$ cat config.mk
export PLATFORM = asap7
export DESIGN_NAME = store_bin
export DESIGN_NICKNAME = d
export VERILOG_FILES = /design/src/rtl/bin_defs.sv /design/src/rtl/gather_from_8_datas.sv /design/src/rtl/store_bin.sv
export SDC_FILE = /design/constraint.sdc
export NUM_CORES = 1
export LEC_CHECK = 0
export BUFFER_PORTS_ARGS = -buffer_cell BUFx2_ASAP7_75t_R
export CORE_ASPECT_RATIO = 1.25
export CORE_MARGIN = 3
export CORE_UTILIZATION = 50
export CORNER = TC
export DETAILED_ROUTE_END_ITERATION = 12
export PLACE_DENSITY = 0.89
export SLEW_MARGIN = 20
export SYNTH_ARGS = -nofsm -noshare
export SYNTH_HDL_FRONTEND = slang
export SYNTH_SLANG_ARGS = --single-unit
export TNS_END_PERCENT = 50
$ cat constraint.sdc
# times in ps, capacitances in fF
create_clock -name clk -period 1270 [get_ports clk]
set_input_delay 254 -clock clk [delete_from_list [all_inputs] [get_ports clk]]
set_output_delay 254 -clock clk [all_outputs]
set_load 5 [all_outputs]
$ cat src/rtl/bin_defs.sv
// Shared definitions for the bin loader / write-back pair:
// FSM encoding, the empty-slot marker and default widths.
package bin_defs;

    typedef enum logic [1:0] {
        ST_IDLE = 2'd0,
        ST_VARS = 2'd1,
        ST_LVLS = 2'd2,
        ST_DONE = 2'd3
    } state_t;

    localparam int EMPTY_VAR_ID = 0;

    localparam int DEF_NUM_VARS_A_BIN        = 8;
    localparam int DEF_NUM_LVLS_A_BIN        = 8;
    localparam int DEF_WIDTH_VAR             = 12;
    localparam int DEF_WIDTH_LVL             = 16;
    localparam int DEF_WIDTH_BIN_ID          = 10;
    localparam int DEF_WIDTH_VAR_STATES      = 19;
    localparam int DEF_WIDTH_LVL_STATES      = 11;
    localparam int DEF_ADDR_WIDTH_VAR        = 9;
    localparam int DEF_ADDR_WIDTH_VAR_STATES = 9;
    localparam int DEF_ADDR_WIDTH_LVL_STATES = 9;

endpackage

$ cat src/rtl/gather_from_8_datas.sv
// Selects word i_sel out of a packed 8-word vector (word 0 in the LSBs);
// inverse of the scatter helper used by the bin loader.
module gather_from_8_datas #(
    parameter int WIDTH = 8
) (
    input  logic [8*WIDTH-1:0] i_datas,
    input  logic [2:0]         i_sel,
    output logic [WIDTH-1:0]   o_data
);

    assign o_data = i_datas[i_sel*WIDTH +: WIDTH];

endmodule

$ cat src/rtl/store_bin.sv
// Write-back of a finished bin: per-slot var states go to the var-state RAM
// (addressed by the var ids read from the vars-bin RAM), then local lvl states.
module store_bin
    import bin_defs::*;
#(
    parameter int NUM_VARS_A_BIN        = DEF_NUM_VARS_A_BIN,
    parameter int NUM_LVLS_A_BIN        = DEF_NUM_LVLS_A_BIN,
    parameter int WIDTH_VAR             = DEF_WIDTH_VAR,
    parameter int WIDTH_LVL             = DEF_WIDTH_LVL,
    parameter int WIDTH_BIN_ID          = DEF_WIDTH_BIN_ID,
    parameter int WIDTH_VAR_STATES      = DEF_WIDTH_VAR_STATES,
    parameter int WIDTH_LVL_STATES      = DEF_WIDTH_LVL_STATES,
    parameter int ADDR_WIDTH_VAR        = DEF_ADDR_WIDTH_VAR,
    parameter int ADDR_WIDTH_VAR_STATES = DEF_ADDR_WIDTH_VAR_STATES,
    parameter int ADDR_WIDTH_LVL_STATES = DEF_ADDR_WIDTH_LVL_STATES
) (
    input  logic                                        clk,
    input  logic                                        rst,
    input  logic                                        start_update,
    input  logic [WIDTH_BIN_ID-1:0]                     bin_num_i,
    input  logic [WIDTH_LVL-1:0]                        base_lvl_i,
    input  logic [WIDTH_LVL-1:0]                        cur_lvl_i,
    output logic                                        apply_update_o,
    output logic                                        done_update,
    input  logic [WIDTH_VAR_STATES*NUM_VARS_A_BIN-1:0]  var_states_i,
    input  logic [WIDTH_LVL_STATES*NUM_LVLS_A_BIN-1:0]  lvl_states_i,
    output logic [ADDR_WIDTH_VAR-1:0]                   ram_addr_v_o,
    input  logic [WIDTH_VAR-1:0]                        ram_data_v_i,
    output logic                                        ram_we_vs_o,
    output logic [ADDR_WIDTH_VAR_STATES-1:0]            ram_addr_vs_o,
    output logic [WIDTH_VAR_STATES-1:0]                 ram_data_vs_o,
    output logic                                        ram_we_ls_o,
    output logic [ADDR_WIDTH_LVL_STATES-1:0]            ram_addr_ls_o,
    output logic [WIDTH_LVL_STATES-1:0]                 ram_data_ls_o
);

    localparam int CW_V = $clog2(NUM_VARS_A_BIN + 1);
    localparam int CW_L = $clog2(NUM_LVLS_A_BIN + 1);

    state_t                     r_state;
    logic [CW_V-1:0]            r_k;
    logic [CW_L-1:0]            r_j;
    logic [CW_L-1:0]            r_nlvl;
    logic [ADDR_WIDTH_VAR-1:0]  r_vbase;
    logic [WIDTH_LVL-1:0]       r_base_lvl;

    logic [WIDTH_LVL-1:0]        w_diff;
    logic [CW_L-1:0]             w_nlvl;
    logic [2:0]                  w_vsel;
    logic [2:0]                  w_lsel;
    logic [WIDTH_VAR_STATES-1:0] w_vs_word;
    logic [WIDTH_LVL_STATES-1:0] w_ls_word;
    logic                        w_in_vars;
    logic                        w_in_lvls;
    logic                        w_we_vs;

    // Level count is clamped to the bin size; a non-positive span means none.
    assign w_diff = cur_lvl_i - base_lvl_i;
    assign w_nlvl = (cur_lvl_i <= base_lvl_i) ? '0 :
                    (w_diff > WIDTH_LVL'(NUM_LVLS_A_BIN)) ? CW_L'(NUM_LVLS_A_BIN) :
                    CW_L'(w_diff);

    always_ff @(posedge clk) begin
        if (rst) begin
            r_state    <= ST_IDLE;
            r_k        <= '0;
            r_j        <= '0;
            r_nlvl     <= '0;
            r_vbase    <= '0;
            r_base_lvl <= '0;
        end else begin
            case (r_state)
                ST_IDLE: begin
                    if (start_update) begin
                        r_vbase    <= ADDR_WIDTH_VAR'((32'(bin_num_i) - 32'd1)
                                      * 32'(NUM_VARS_A_BIN) + 32'd1);
                        r_base_lvl <= base_lvl_i;
                        r_nlvl     <= w_nlvl;
                        r_k        <= '0;
                        r_j        <= '0;
                        r_state    <= ST_VARS;
                    end
                end
                ST_VARS: begin
                    if (r_k == CW_V'(NUM_VARS_A_BIN)) begin
                        r_k     <= '0;
                        r_j     <= '0;
                        r_state <= (r_nlvl == '0) ? ST_DONE : ST_LVLS;
                    end else begin
                        r_k <= r_k + 1'b1;
                    end
                end
                ST_LVLS: begin
                    if (r_j == CW_L'(r_nlvl - 1'b1)) begin
                        r_j     <= '0;
                        r_state <= ST_DONE;
                    end else begin
                        r_j <= r_j + 1'b1;
                    end
                end
                default: r_state <= ST_IDLE;
            endcase
        end
    end

    assign w_in_vars = (r_state == ST_VARS);
    assign w_in_lvls = (r_state == ST_LVLS);

    // RAM data in cycle k answers the address issued in cycle k-1, i.e. slot k-1.
    assign w_vsel  = 3'(r_k - 1'b1);
    assign w_lsel  = 3'(r_j);
    assign w_we_vs = w_in_vars && (r_k != '0)
                     && (ram_data_v_i != WIDTH_VAR'(EMPTY_VAR_ID));

    gather_from_8_datas #(.WIDTH(WIDTH_VAR_STATES)) u_gather_vs (
        .i_datas (var_states_i),
        .i_sel   (w_vsel),
        .o_data  (w_vs_word)
    );

    gather_from_8_datas #(.WIDTH(WIDTH_LVL_STATES)) u_gather_ls (
        .i_datas (lvl_states_i),
        .i_sel   (w_lsel),
        .o_data  (w_ls_word)
    );

    assign apply_update_o = w_in_vars || w_in_lvls;
    assign done_update    = (r_state == ST_DONE);

    assign ram_addr_v_o  = (w_in_vars && (r_k < CW_V'(NUM_VARS_A_BIN)))
                           ? r_vbase + ADDR_WIDTH_VAR'(r_k) : '0;

    assign ram_we_vs_o   = w_we_vs;
    assign ram_addr_vs_o = w_we_vs ? ADDR_WIDTH_VAR_STATES'(ram_data_v_i) : '0;
    assign ram_data_vs_o = w_we_vs ? w_vs_word : '0;

    assign ram_we_ls_o   = w_in_lvls;
    assign ram_addr_ls_o = w_in_lvls
                           ? ADDR_WIDTH_LVL_STATES'(r_base_lvl + WIDTH_LVL'(r_j) + WIDTH_LVL'(1))
                           : '0;
    assign ram_data_ls_o = w_in_lvls ? w_ls_word : '0;

endmodule

==> results of run 1 <==
==> per-stage QoR <==
stage	setup WS (ps)	util
finish	444.0	0.6931
global route	439.2	0.6931
CTS	449.4	0.6912
detailed placement	449.9	0.6854
global placement	451.8	0.6854
floorplan	497.6	-
==> final cells by class <==
class | instances | area (um2) | area share
multi-input cells | 562 | 60.75 | 0.5894
repair buffers | 357 | 26.20 | 0.2542
flip-flops and latches | 30 | 8.777 | 0.08515
inverters | 80 | 3.572 | 0.03465
well taps | 100 | 2.916 | 0.02829
clock buffers | 8 | 0.8602 | 0.008345
==> cell usage after synthesis <==
master / instances / area, um2
AND2x2: 49 / 4.287
AND3x1: 23 / 2.012
AND4x1: 4 / 0.4082
AND5x1: 3 / 0.3499
AND5x2: 2 / 0.5832
AO21x1: 75 / 6.561
AO21x2: 3 / 0.3062
AO221x1: 11 / 1.604
AO222x2: 11 / 1.925
AO22x1: 19 / 2.493
AO32x1: 1 / 0.1166
AOI211x1: 2 / 0.3499
AOI21x1: 18 / 2.100
BUFx2: 51 / 3.718
DFFHQNx1: 30 / 8.748
FAx1: 5 / 1.021
INVx1: 77 / 3.368
INVx2: 2 / 0.1166
INVx4: 1 / 0.08748
MAJx2: 9 / 1.181
NAND2x1: 75 / 6.561
NOR2x1: 8 / 0.6998
OA211x2: 89 / 10.38
OA21x2: 31 / 3.164
OA22x2: 1 / 0.1458
OAI21x1: 11 / 1.283
OAI22x1: 2 / 0.2916
OR2x2: 24 / 2.100
OR3x1: 38 / 3.324
OR4x1: 2 / 0.2041
OR5x1: 2 / 0.2333
XNOR2x2: 31 / 4.972
XOR2x1: 1 / 0.1750
XOR2x2: 12 / 1.925
==> path summary, 6_finish.rpt <==
check	startpoint	end	slack, ps	depth (start not counted)
setup / recovery	ram_data_v_i[2]	ram_data_vs_o[11]	444	7
hold / removal	r_nlvl[3]	r_nlvl[3]	61	1
hold reg to reg	r_nlvl[3]	r_nlvl[3]	61	1
setup reg to reg	r_k[0]	r_j[3]	831	8
==> where the power goes <==
part           leakage [nW]  switching, mW  internal, mW
Combinational          85.3         0.0911        0.0968
Clock                  1.01        0.00952        0.0114
Sequential             6.82         0.0129        0.0387
Total                  93.2          0.113         0.147
==> logic make-up (layout without fill, tap and decap cells) <==
family | count (synthesis) | count (layout)
AOI/OAI and AO/OA | 274 | 274
and+or+nand+nor | 230 | 230
buffers and inverters | 131 | 445
xor gates and xnor gates | 44 | 44
DFF | 30 | 30
adders and majority gates | 14 | 14
==> cells in the final DEF (no fill, tap or decap), types with 8 or more instances in the layout <==
cell type  count
DFFHQNx1      29
AO21x1        75
OR3x1         38
XOR2x2        12
BUFx2        353
AOI21x1       18
OAI21x1       11
AO221x1       11
AO222x2       11
OA21x2        31
AND2x2        49
OR2x2         24
INVx1         77
OA211x2       89
NAND2x1       75
AO22x1        19
NOR2x1         8
AND3x1        23
MAJx2          9
XNOR2x2       31
==> layer usage <==
metal  wire length, um  vias up  global-route usage
M5                 408        2             0.07032
M6                   0        0                   0
M7                   0        -                   0
M4                 689      225             0.08830
M3                1361      754              0.1998
M1                   -     3199                   -
M2                 845     4174              0.1801
==> state kept, by name (all words and copies together), names as in the netlist <==
signal and flops:
r_base_lvl 9, r_vbase 7, r_nlvl 4, r_k 4, r_state 2, r_j 4
==> worst max-delay path: stages <==
cell and delay, ps:
BUFx2 17, OR4x1 38, OR5x1 47, OR5x1 50
OA211x2 68, OA211x2 61, BUFx2 29
==> results.sh, run 1 <==
export IMPL_cp_start_kind="input port"
export IMPL_syn_avg_cell_area_um2=0.1062
export IMPL_io_pins=358
export IMPL_grt_pass1_wl_um=4517
export IMPL_maxCapViolCount=0
export IMPL_gp_congestion=0.5574
export IMPL_syn_num_nets=1025
export IMPL_final_setup_viol_count=0
export IMPL_synth_simple_area_share=0.2704
export IMPL_synth_compound_area_frac=0.4000
export IMPL_syn_inst=723
export IMPL_required_ps=1016
export IMPL_status="complete, no violations"
export IMPL_via_per_inst=7.347
export IMPL_die_area_um2=339.2
export IMPL_drc=0
export IMPL_wl_um=3303
export IMPL_hold_ws_ps=60.50
export IMPL_start_util=0.5164
export IMPL_synth_xor_area_share=0.09208
export IMPL_cellPowerDensity_mw_per_mm2=2527
export IMPL_n_antenna_cell=0
export IMPL_ys_seq_area_frac=0.1139
export IMPL_cts_tree="built"
export IMPL_overflow=0
export IMPL_power_leakage_nw=93.17
export IMPL_path_class="in -> out"
export IMPL_grt_pass1_vias=7513
export IMPL_p_total_uw=260.5
export IMPL_clkTransAtPathRegs_ps=19
export IMPL_numPortBuffers=353
export IMPL_cp_arrival_ps=572
export IMPL_report_final_slew_viol_count=0
export IMPL_grt_max_degree=81
export IMPL_worst_slew_pin_slew_ps=252.2
export IMPL_cts_repair_resized=0
export IMPL_period_share=0.6504
export IMPL_numClockSinks=30
export IMPL_n_fill_cell=830
export IMPL_crit_fanout=29
export IMPL_rsz0062_at_grt="false"
export IMPL_htreeDepth=2
export IMPL_dp_final_hpwl_um=2898
export IMPL_syn_cell_area_um2=76.79
export IMPL_postCtsSetupBuffers=0
export IMPL_core_um2=148.7
export IMPL_grt_use_total=0.1085
export IMPL_min_period_ps=826.0
export IMPL_vias=8354
export IMPL_fmax_mhz=1211
export IMPL_wl_per_cell_um=2.905
export IMPL_final_setup_tns_ps=0
export IMPL_die_y_um=19.86
export IMPL_cts_buffers=5
export IMPL_root_buffer="BUFx4"
export IMPL_hold_class="reg -> reg"
export IMPL_row_count=50
export IMPL_placed_cell_area_um2=101.9
export IMPL_end_kind="primary output"
export IMPL_nets=1338
export IMPL_drt_iter0_drc=247
export IMPL_clockBufferDepth=2
export IMPL_die_w_um=17.08
export IMPL_synth_adder_area_share=0.02867
export IMPL_drive_gt1_frac=0.6085
export IMPL_clock_skew_ps=2.411
export IMPL_hold_viol_final=0
export IMPL_yosysWarnings=1
export IMPL_irDropWorstVdd_v=0.001223
export IMPL_first_pass_iters=4
export IMPL_postRouteAntennaNets=0
export IMPL_netlist_cell_type_count=34
export IMPL_area_delta_synth_final_pct=34.23
export IMPL_clk_latency_ps=53
export IMPL_holdBufCountCts=0
export IMPL_design_area_um2=103.1
export IMPL_yosys_register_bits=30
export IMPL_synth_comb_area_leader="compound AO/OA/AOI/OAI gates"
export IMPL_instances_no_fill=1137
export IMPL_slew_headroom=0.2120
export IMPL_dpl_cell_count=1127
Power figures use the tool's default switching activity.
==> run 2, diff against run 1 <==
--- a/config.mk
+++ b/config.mk
@@ -8,10 +8,10 @@
 export BUFFER_PORTS_ARGS = -buffer_cell BUFx2_ASAP7_75t_R
 export CORE_ASPECT_RATIO = 1.25
 export CORE_MARGIN = 3
-export CORE_UTILIZATION = 50
+export CORE_UTILIZATION = 47
 export CORNER = TC
 export DETAILED_ROUTE_END_ITERATION = 12
-export PLACE_DENSITY = 0.89
+export PLACE_DENSITY = 0.84
 export SLEW_MARGIN = 20
 export SYNTH_ARGS = -nofsm -noshare
 export SYNTH_HDL_FRONTEND = slang
==> constraint.sdc (replaced) <==
# times in ps, capacitances in fF
create_clock -name clk -period 820 [get_ports clk]
set_input_delay 164 -clock clk [delete_from_list [all_inputs] [get_ports clk]]
set_output_delay 164 -clock clk [all_outputs]
set_load 5 [all_outputs]
==> run 2 against run 1 <==
Against the previous run:
- clock skew is 0.76 ps higher
- sequential share of layout area about the same
- worst setup slack got worse by 300 ps
- flip-flop and latch count is the same
- die area is 4.3% higher
==> results.sh, run 2 (synthesized netlist as in run 1, its figures left out) <==
export IMPL_status="complete, no violations"
export IMPL_htreeDepth=2
export IMPL_pre_cts_ws_ps=179.7
export IMPL_path_class="reg -> out"
export IMPL_placed_cell_area_um2=102.2
export IMPL_area_delta_synth_final_pct=34.06
export IMPL_fin_ws_ps=146.7
export IMPL_postCtsSetupBuffers=0
export IMPL_fmax_mhz=1485
export IMPL_crit_path_frequent_cell="NAND2x1"
export IMPL_root_buffer="BUFx4"
export IMPL_report_final_slew_viol_count=0
export IMPL_min_period_ps=673.3
export IMPL_start_util=0.4800
export IMPL_numClockSinks=30
export IMPL_cpPeakStageDelay_ps=117
export IMPL_drive_gt1_frac=0.6085
export IMPL_final_setup_tns_ps=0
export IMPL_final_common_cell="BUFx2"
export IMPL_drt_iter0_drc=235
export IMPL_path_buf_inv=2
export IMPL_holdBufCountCts=0
export IMPL_cts_tree="built"
export IMPL_route_m3_wl_um=1276
export IMPL_end_kind="primary output"
export IMPL_cp_arrival_ps=509
export IMPL_p_total_uw=398.8
export IMPL_cellPowerDensity_mw_per_mm2=3874
export IMPL_grt_max_degree=73
export IMPL_design_area_um2=102.9
export IMPL_nets=1338
export IMPL_drc=0
export IMPL_cts_repair_resized=0
export IMPL_dpl_cell_count=1133
export IMPL_postRouteAntennaNets=0
export IMPL_row_count=52
export IMPL_die_area_um2=353.7
export IMPL_wl_m4_um=662
export IMPL_cp_start_kind="flop"
export IMPL_rsz0062_at_grt="false"
export IMPL_via_per_inst=7.280
export IMPL_final_setup_viol_count=0
export IMPL_slew_headroom=0.2752
export IMPL_period_share=0.8211
export IMPL_power_leakage_nw=92.48
export IMPL_clkTransAtPathRegs_ps=20
export IMPL_largest_reg_flops=9
export IMPL_critical_path_top_delay_family="simple AND/OR/NAND/NOR gates"
export IMPL_r2r_slack_ps=374
export IMPL_n_antenna_cell=0
export IMPL_irDropWorstVdd_v=0.001172
export IMPL_top_regs="r_base_lvl: 9 flops, r_vbase: 7 flops"
export IMPL_crit_fanout=23
export IMPL_grt_pass1_vias=7509
export IMPL_maxCapViolCount=0
export IMPL_dp_final_hpwl_um=2866
export IMPL_cts_buffers=5
export IMPL_io_pins=358
export IMPL_die_y_um=20.29
export IMPL_wl_per_cell_um=2.852
export IMPL_slowest_stage="DFFHQNx1"
export IMPL_wl_m2_um=851
export IMPL_worst_slew_pin_slew_ps=232.0
export IMPL_core_um2=160.0
export IMPL_first_pass_iters=4
export IMPL_grt_use_total=0.1046
export IMPL_required_ps=656
export IMPL_gp_congestion=0.6270
export IMPL_hold_class="reg -> reg"
export IMPL_hold_viol_final=0
export IMPL_grt_pass1_wl_um=4504
export IMPL_largest_register="r_base_lvl"
export IMPL_overflow=0
export IMPL_wl_um=3254
export IMPL_die_w_um=17.43
export IMPL_clk_latency_ps=54
export IMPL_clockBufferDepth=2
export IMPL_clock_skew_ps=3.174
export IMPL_crit_chain="BUFx3 > NAND2x1 > NAND2x1 > NAND2x1 > AO21x1 > AO221x1 > OA211x2 > BUFx2"
export IMPL_instances_no_fill=1141
export IMPL_numPortBuffers=353
export IMPL_mostFrequentLayoutCells="355 x BUFx2, 89 x OA211x2, 77 x INVx1"
export IMPL_vias=8306
run 2: metrics by stage:
stage,util,hold slack [ps]
2_1_floorplan,-,56.69
3_3_place_gp,0.6390,59.45
3_5_place_dp,0.6390,60.09
4_1_cts,0.6435,60.14
5_1_grt,0.6435,61.87
6_report,0.6435,59.98
run 2: final cells by class:
cell class,count,area (um2)
Tap cell,104,3.033
Sequential cell,30,8.777
Clock inverter,1,0.07290
Fill cell,957,57.02
Inverter,80,3.572
Multi-Input combinational cell,562,60.75
Timing Repair Buffer,357,26.08
Clock buffer,7,0.6561
run 2: worst paths after layout:
path,depth (start not counted),endpoint,startpoint
setup / recovery,8,ram_data_vs_o[1],r_k[1]
hold / removal,1,r_nlvl[3],r_nlvl[3]
setup reg to reg,9,r_j[3],r_k[1]
hold reg to reg,1,r_nlvl[3],r_nlvl[3]
run 2: power by group:
group          internal, mW  switching [mW]
sequential           0.0600          0.0135
combinational         0.150           0.147
clock                0.0138          0.0147
total                 0.223           0.175
run 2: layer usage:
layer / vias up / part of all wire / track usage
M1: 3198 / - / -
M2: 4127 / 0.26 / 0.1679
M3: 725 / 0.39 / 0.1801
M4: 248 / 0.20 / 0.09212
M5: 8 / 0.14 / 0.08441
M6: 0 / 0 / 0
M7: - / 0 / 0
==> run 3, diff against run 2 <==
--- a/config.mk
+++ b/config.mk
@@ -5,13 +5,14 @@
 export SDC_FILE = /design/constraint.sdc
 export NUM_CORES = 1
 export LEC_CHECK = 0
+export ABC_AREA = 1
 export BUFFER_PORTS_ARGS = -buffer_cell BUFx2_ASAP7_75t_R
 export CORE_ASPECT_RATIO = 1.25
 export CORE_MARGIN = 3
-export CORE_UTILIZATION = 47
+export CORE_UTILIZATION = 49
 export CORNER = TC
 export DETAILED_ROUTE_END_ITERATION = 12
-export PLACE_DENSITY = 0.84
+export PLACE_DENSITY = 0.85
 export SLEW_MARGIN = 20
 export SYNTH_ARGS = -nofsm -noshare
 export SYNTH_HDL_FRONTEND = slang
==> constraint.sdc (replaced) <==
# times in ps, capacitances in fF
create_clock -name clk -period 652 [get_ports clk]
set_input_delay 130.4 -clock clk [delete_from_list [all_inputs] [get_ports clk]]
set_output_delay 130.4 -clock clk [all_outputs]
set_load 5 [all_outputs]
==> run 3 against run 2 <==
Against the previous run:
- worst setup slack got worse by 84 ps
- via count rose by 9.5%
- flip-flop and latch count did not move
- clock skew fell by 0.50 ps
- sequential share of layout area fell by 0.84 points
==> results.sh, run 3 <==
export IMPL_required_ps=522
export IMPL_yosys_register_bits=30
export IMPL_syn_cell_area_um2=86.68
export IMPL_netlist_top_cells_count="107 x INVx1, 88 x OA21x2, 82 x AND2x2"
export IMPL_cts_tree="built"
export IMPL_start_util=0.5027
export IMPL_endpoint="ram_data_vs_o[17]"
export IMPL_drive_gt1_frac=0.5267
export IMPL_crit_start="r_k[0]"
export IMPL_maxCapViolCount=0
export IMPL_grt_max_degree=44
export IMPL_postCtsSetupBuffers=0
export IMPL_final_setup_viol_count=0
export IMPL_mostFrequentLayoutCells="354 x BUFx2, 107 x INVx1, 88 x OA21x2"
export IMPL_clock_skew_ps=2.677
export IMPL_via_per_inst=7.170
export IMPL_holdBufCountCts=0
export IMPL_wl_m4_um=644
export IMPL_die_w_um=17.90
export IMPL_synth_top_area_cell="OA21x2"
export IMPL_yosysWarnings=1
export IMPL_n_fill_cell=971
export IMPL_nets=1461
export IMPL_wl_um=3454
export IMPL_area_delta_synth_final_pct=31.27
export IMPL_clkTransAtPathRegs_ps=21
export IMPL_synth_most_common_cell="INVx1"
export IMPL_r2r_end="r_j[3]"
export IMPL_largest_register="r_base_lvl"
export IMPL_cts_repair_resized=0
export IMPL_ys_seq_area_frac=0.1009
export IMPL_syn_avg_cell_area_um2=0.1033
export IMPL_first_pass_iters=4
export IMPL_highest_layer="M5"
export IMPL_root_buffer="BUFx4"
export IMPL_hold_class="reg -> reg"
export IMPL_n_antenna_cell=0
export IMPL_wl_m2_um=950
export IMPL_irDropWorstVdd_v=0.001621
export IMPL_min_period_ps=588.9
export IMPL_postRouteAntennaNets=0
export IMPL_overflow=0
export IMPL_numClockSinks=30
export IMPL_gp_congestion=0.6111
export IMPL_path_class="reg -> out"
export IMPL_placed_cell_area_um2=112.7
export IMPL_final_setup_tns_ps=0
export IMPL_report_final_slew_viol_count=0
export IMPL_vias=9092
export IMPL_rsz0062_at_grt="false"
export IMPL_numPortBuffers=353
export IMPL_syn_inst=839
export IMPL_top_regs="r_base_lvl: 9 flops, r_vbase: 7 flops"
export IMPL_fmax_mhz=1698
export IMPL_reg2reg_from="r_j[0]"
export IMPL_htreeDepth=2
export IMPL_die_y_um=20.87
export IMPL_cts_buffers=5
export IMPL_io_pins=358
export IMPL_worst_slew_pin_slew_ps=201.7
export IMPL_netlist_cell_type_count=35
export IMPL_grt_use_total=0.1050
export IMPL_drc=0
export IMPL_r2r_slack_ps=280
export IMPL_reg2regPathDepth=6
export IMPL_dp_final_hpwl_um=3037
export IMPL_period_share=0.9033
export IMPL_die_area_um2=373.5
export IMPL_cellPowerDensity_mw_per_mm2=4485
export IMPL_netlist_area_leader_share=0.1036
export IMPL_core_um2=172.4
export IMPL_clockBufferDepth=2
export IMPL_cp_arrival_ps=459
export IMPL_syn_num_nets=1141
export IMPL_fin_ws_ps=63.06
export IMPL_ys_top_cells_by_area="OA21x2 10%, DFFHQNx1 10%, AND2x2 8.3%, AO21x1 7.4%, AO221x1 6.9%"
export IMPL_drt_iter0_drc=253
export IMPL_status="complete, no violations"
export IMPL_grt_pass1_wl_um=4811
export IMPL_slew_headroom=0.3696
export IMPL_wl_per_cell_um=2.724
export IMPL_final_util=0.6599
export IMPL_grt_pass1_vias=8341
export IMPL_synth_ff_type="DFFHQNx1"
export IMPL_power_leakage_nw=104.0
export IMPL_row_count=54
export IMPL_largest_reg_flops=9
export IMPL_synthArstFlopShare=0
export IMPL_cp_start_kind="flop"
export IMPL_end_kind="primary output"
export IMPL_pre_cts_ws_ps=126.5
export IMPL_hold_ws_ps=61.79
export IMPL_hold_viol_final=0
export IMPL_route_m3_wl_um=1429
export IMPL_final_common_cell="BUFx2"
export IMPL_clk_latency_ps=55
export IMPL_crit_fanout=35
export IMPL_design_area_um2=113.8
## run 3: changes by cell type in the layout (fill, tap and decap cells not counted), sizes merged, moves of 30 or more
cell / previous run / this run
OA21: 31 / 88
AO221: 11 / 41
INV: 81 / 114
AND2: 49 / 82
OA211: 89 / 19
NOR2: 8 / 68
## run 3: worst min path at each step
stage / end / depth (start not counted) / slack, ps / startpoint
floorplan: r_base_lvl[4] / 1 / 58 / r_base_lvl[4]
global placement: r_base_lvl[4] / 1 / 60 / r_base_lvl[4]
detailed placement: r_base_lvl[4] / 1 / 62 / r_base_lvl[4]
CTS: r_base_lvl[3] / 1 / 62 / r_base_lvl[3]
global route: r_vbase[3] / 1 / 64 / r_vbase[3]
finish: r_base_lvl[3] / 1 / 62 / r_base_lvl[3]
## run 3: final cells by class
class / count / area [um2] / share of cell area
flip-flops and latches: 30 / 8.748 / 0.07688
clock buffers: 7 / 1.021 / 0.008970
multi-input cells: 647 / 69.24 / 0.6085
repair buffers: 362 / 26.52 / 0.2331
inverters: 113 / 5.030 / 0.04421
clock inverters: 1 / 0.07290 / 0.0006407
well taps: 108 / 3.149 / 0.02768
## run 3: report_power, final
part / total (mW) / switching, mW / internal [mW]
combinational: 0.371 / 0.201 / 0.170
sequential: 0.0875 / 0.0141 / 0.0734
clock: 0.0516 / 0.0204 / 0.0312
## run 3: logic make-up after synthesis
group / synth area share
and+or+nand+nor: 0.3184
buffers and inverters: 0.1003
DFF: 0.1009
AOI/OAI and AO/OA: 0.4059
adders and majority gates: 0.01329
xor gates and xnor gates: 0.06123
## run 3: stage by stage
| step | instances | power (mW) |
|---|---|---|
| finish | 1268 | 0.5103 |
| global route | 1268 | 0.5289 |
| CTS | 1268 | 0.5109 |
| detailed placement | 1260 | 0.4604 |
| global placement | 1260 | 0.4569 |
| floorplan | 839 | 0.3887 |
## run 3: per-layer routing
| metal | vias up | global-route usage |
|---|---|---|
| M7 | - | 0 |
| M6 | 0 | 0 |
| M5 | 0 | 0.07763 |
| M4 | 220 | 0.07095 |
| M3 | 839 | 0.1922 |
| M2 | 4529 | 0.1810 |
| M1 | 3504 | - |
## run 3: critical path, stage by stage (launching register included)
cell,delay (ps)
DFFHQNx1,106
AND2x2,78
NOR2x1,26
NOR2x1,17
INVx1,55
AO221x1,48
OA21x2,25
OA21x2,17
BUFx2,27
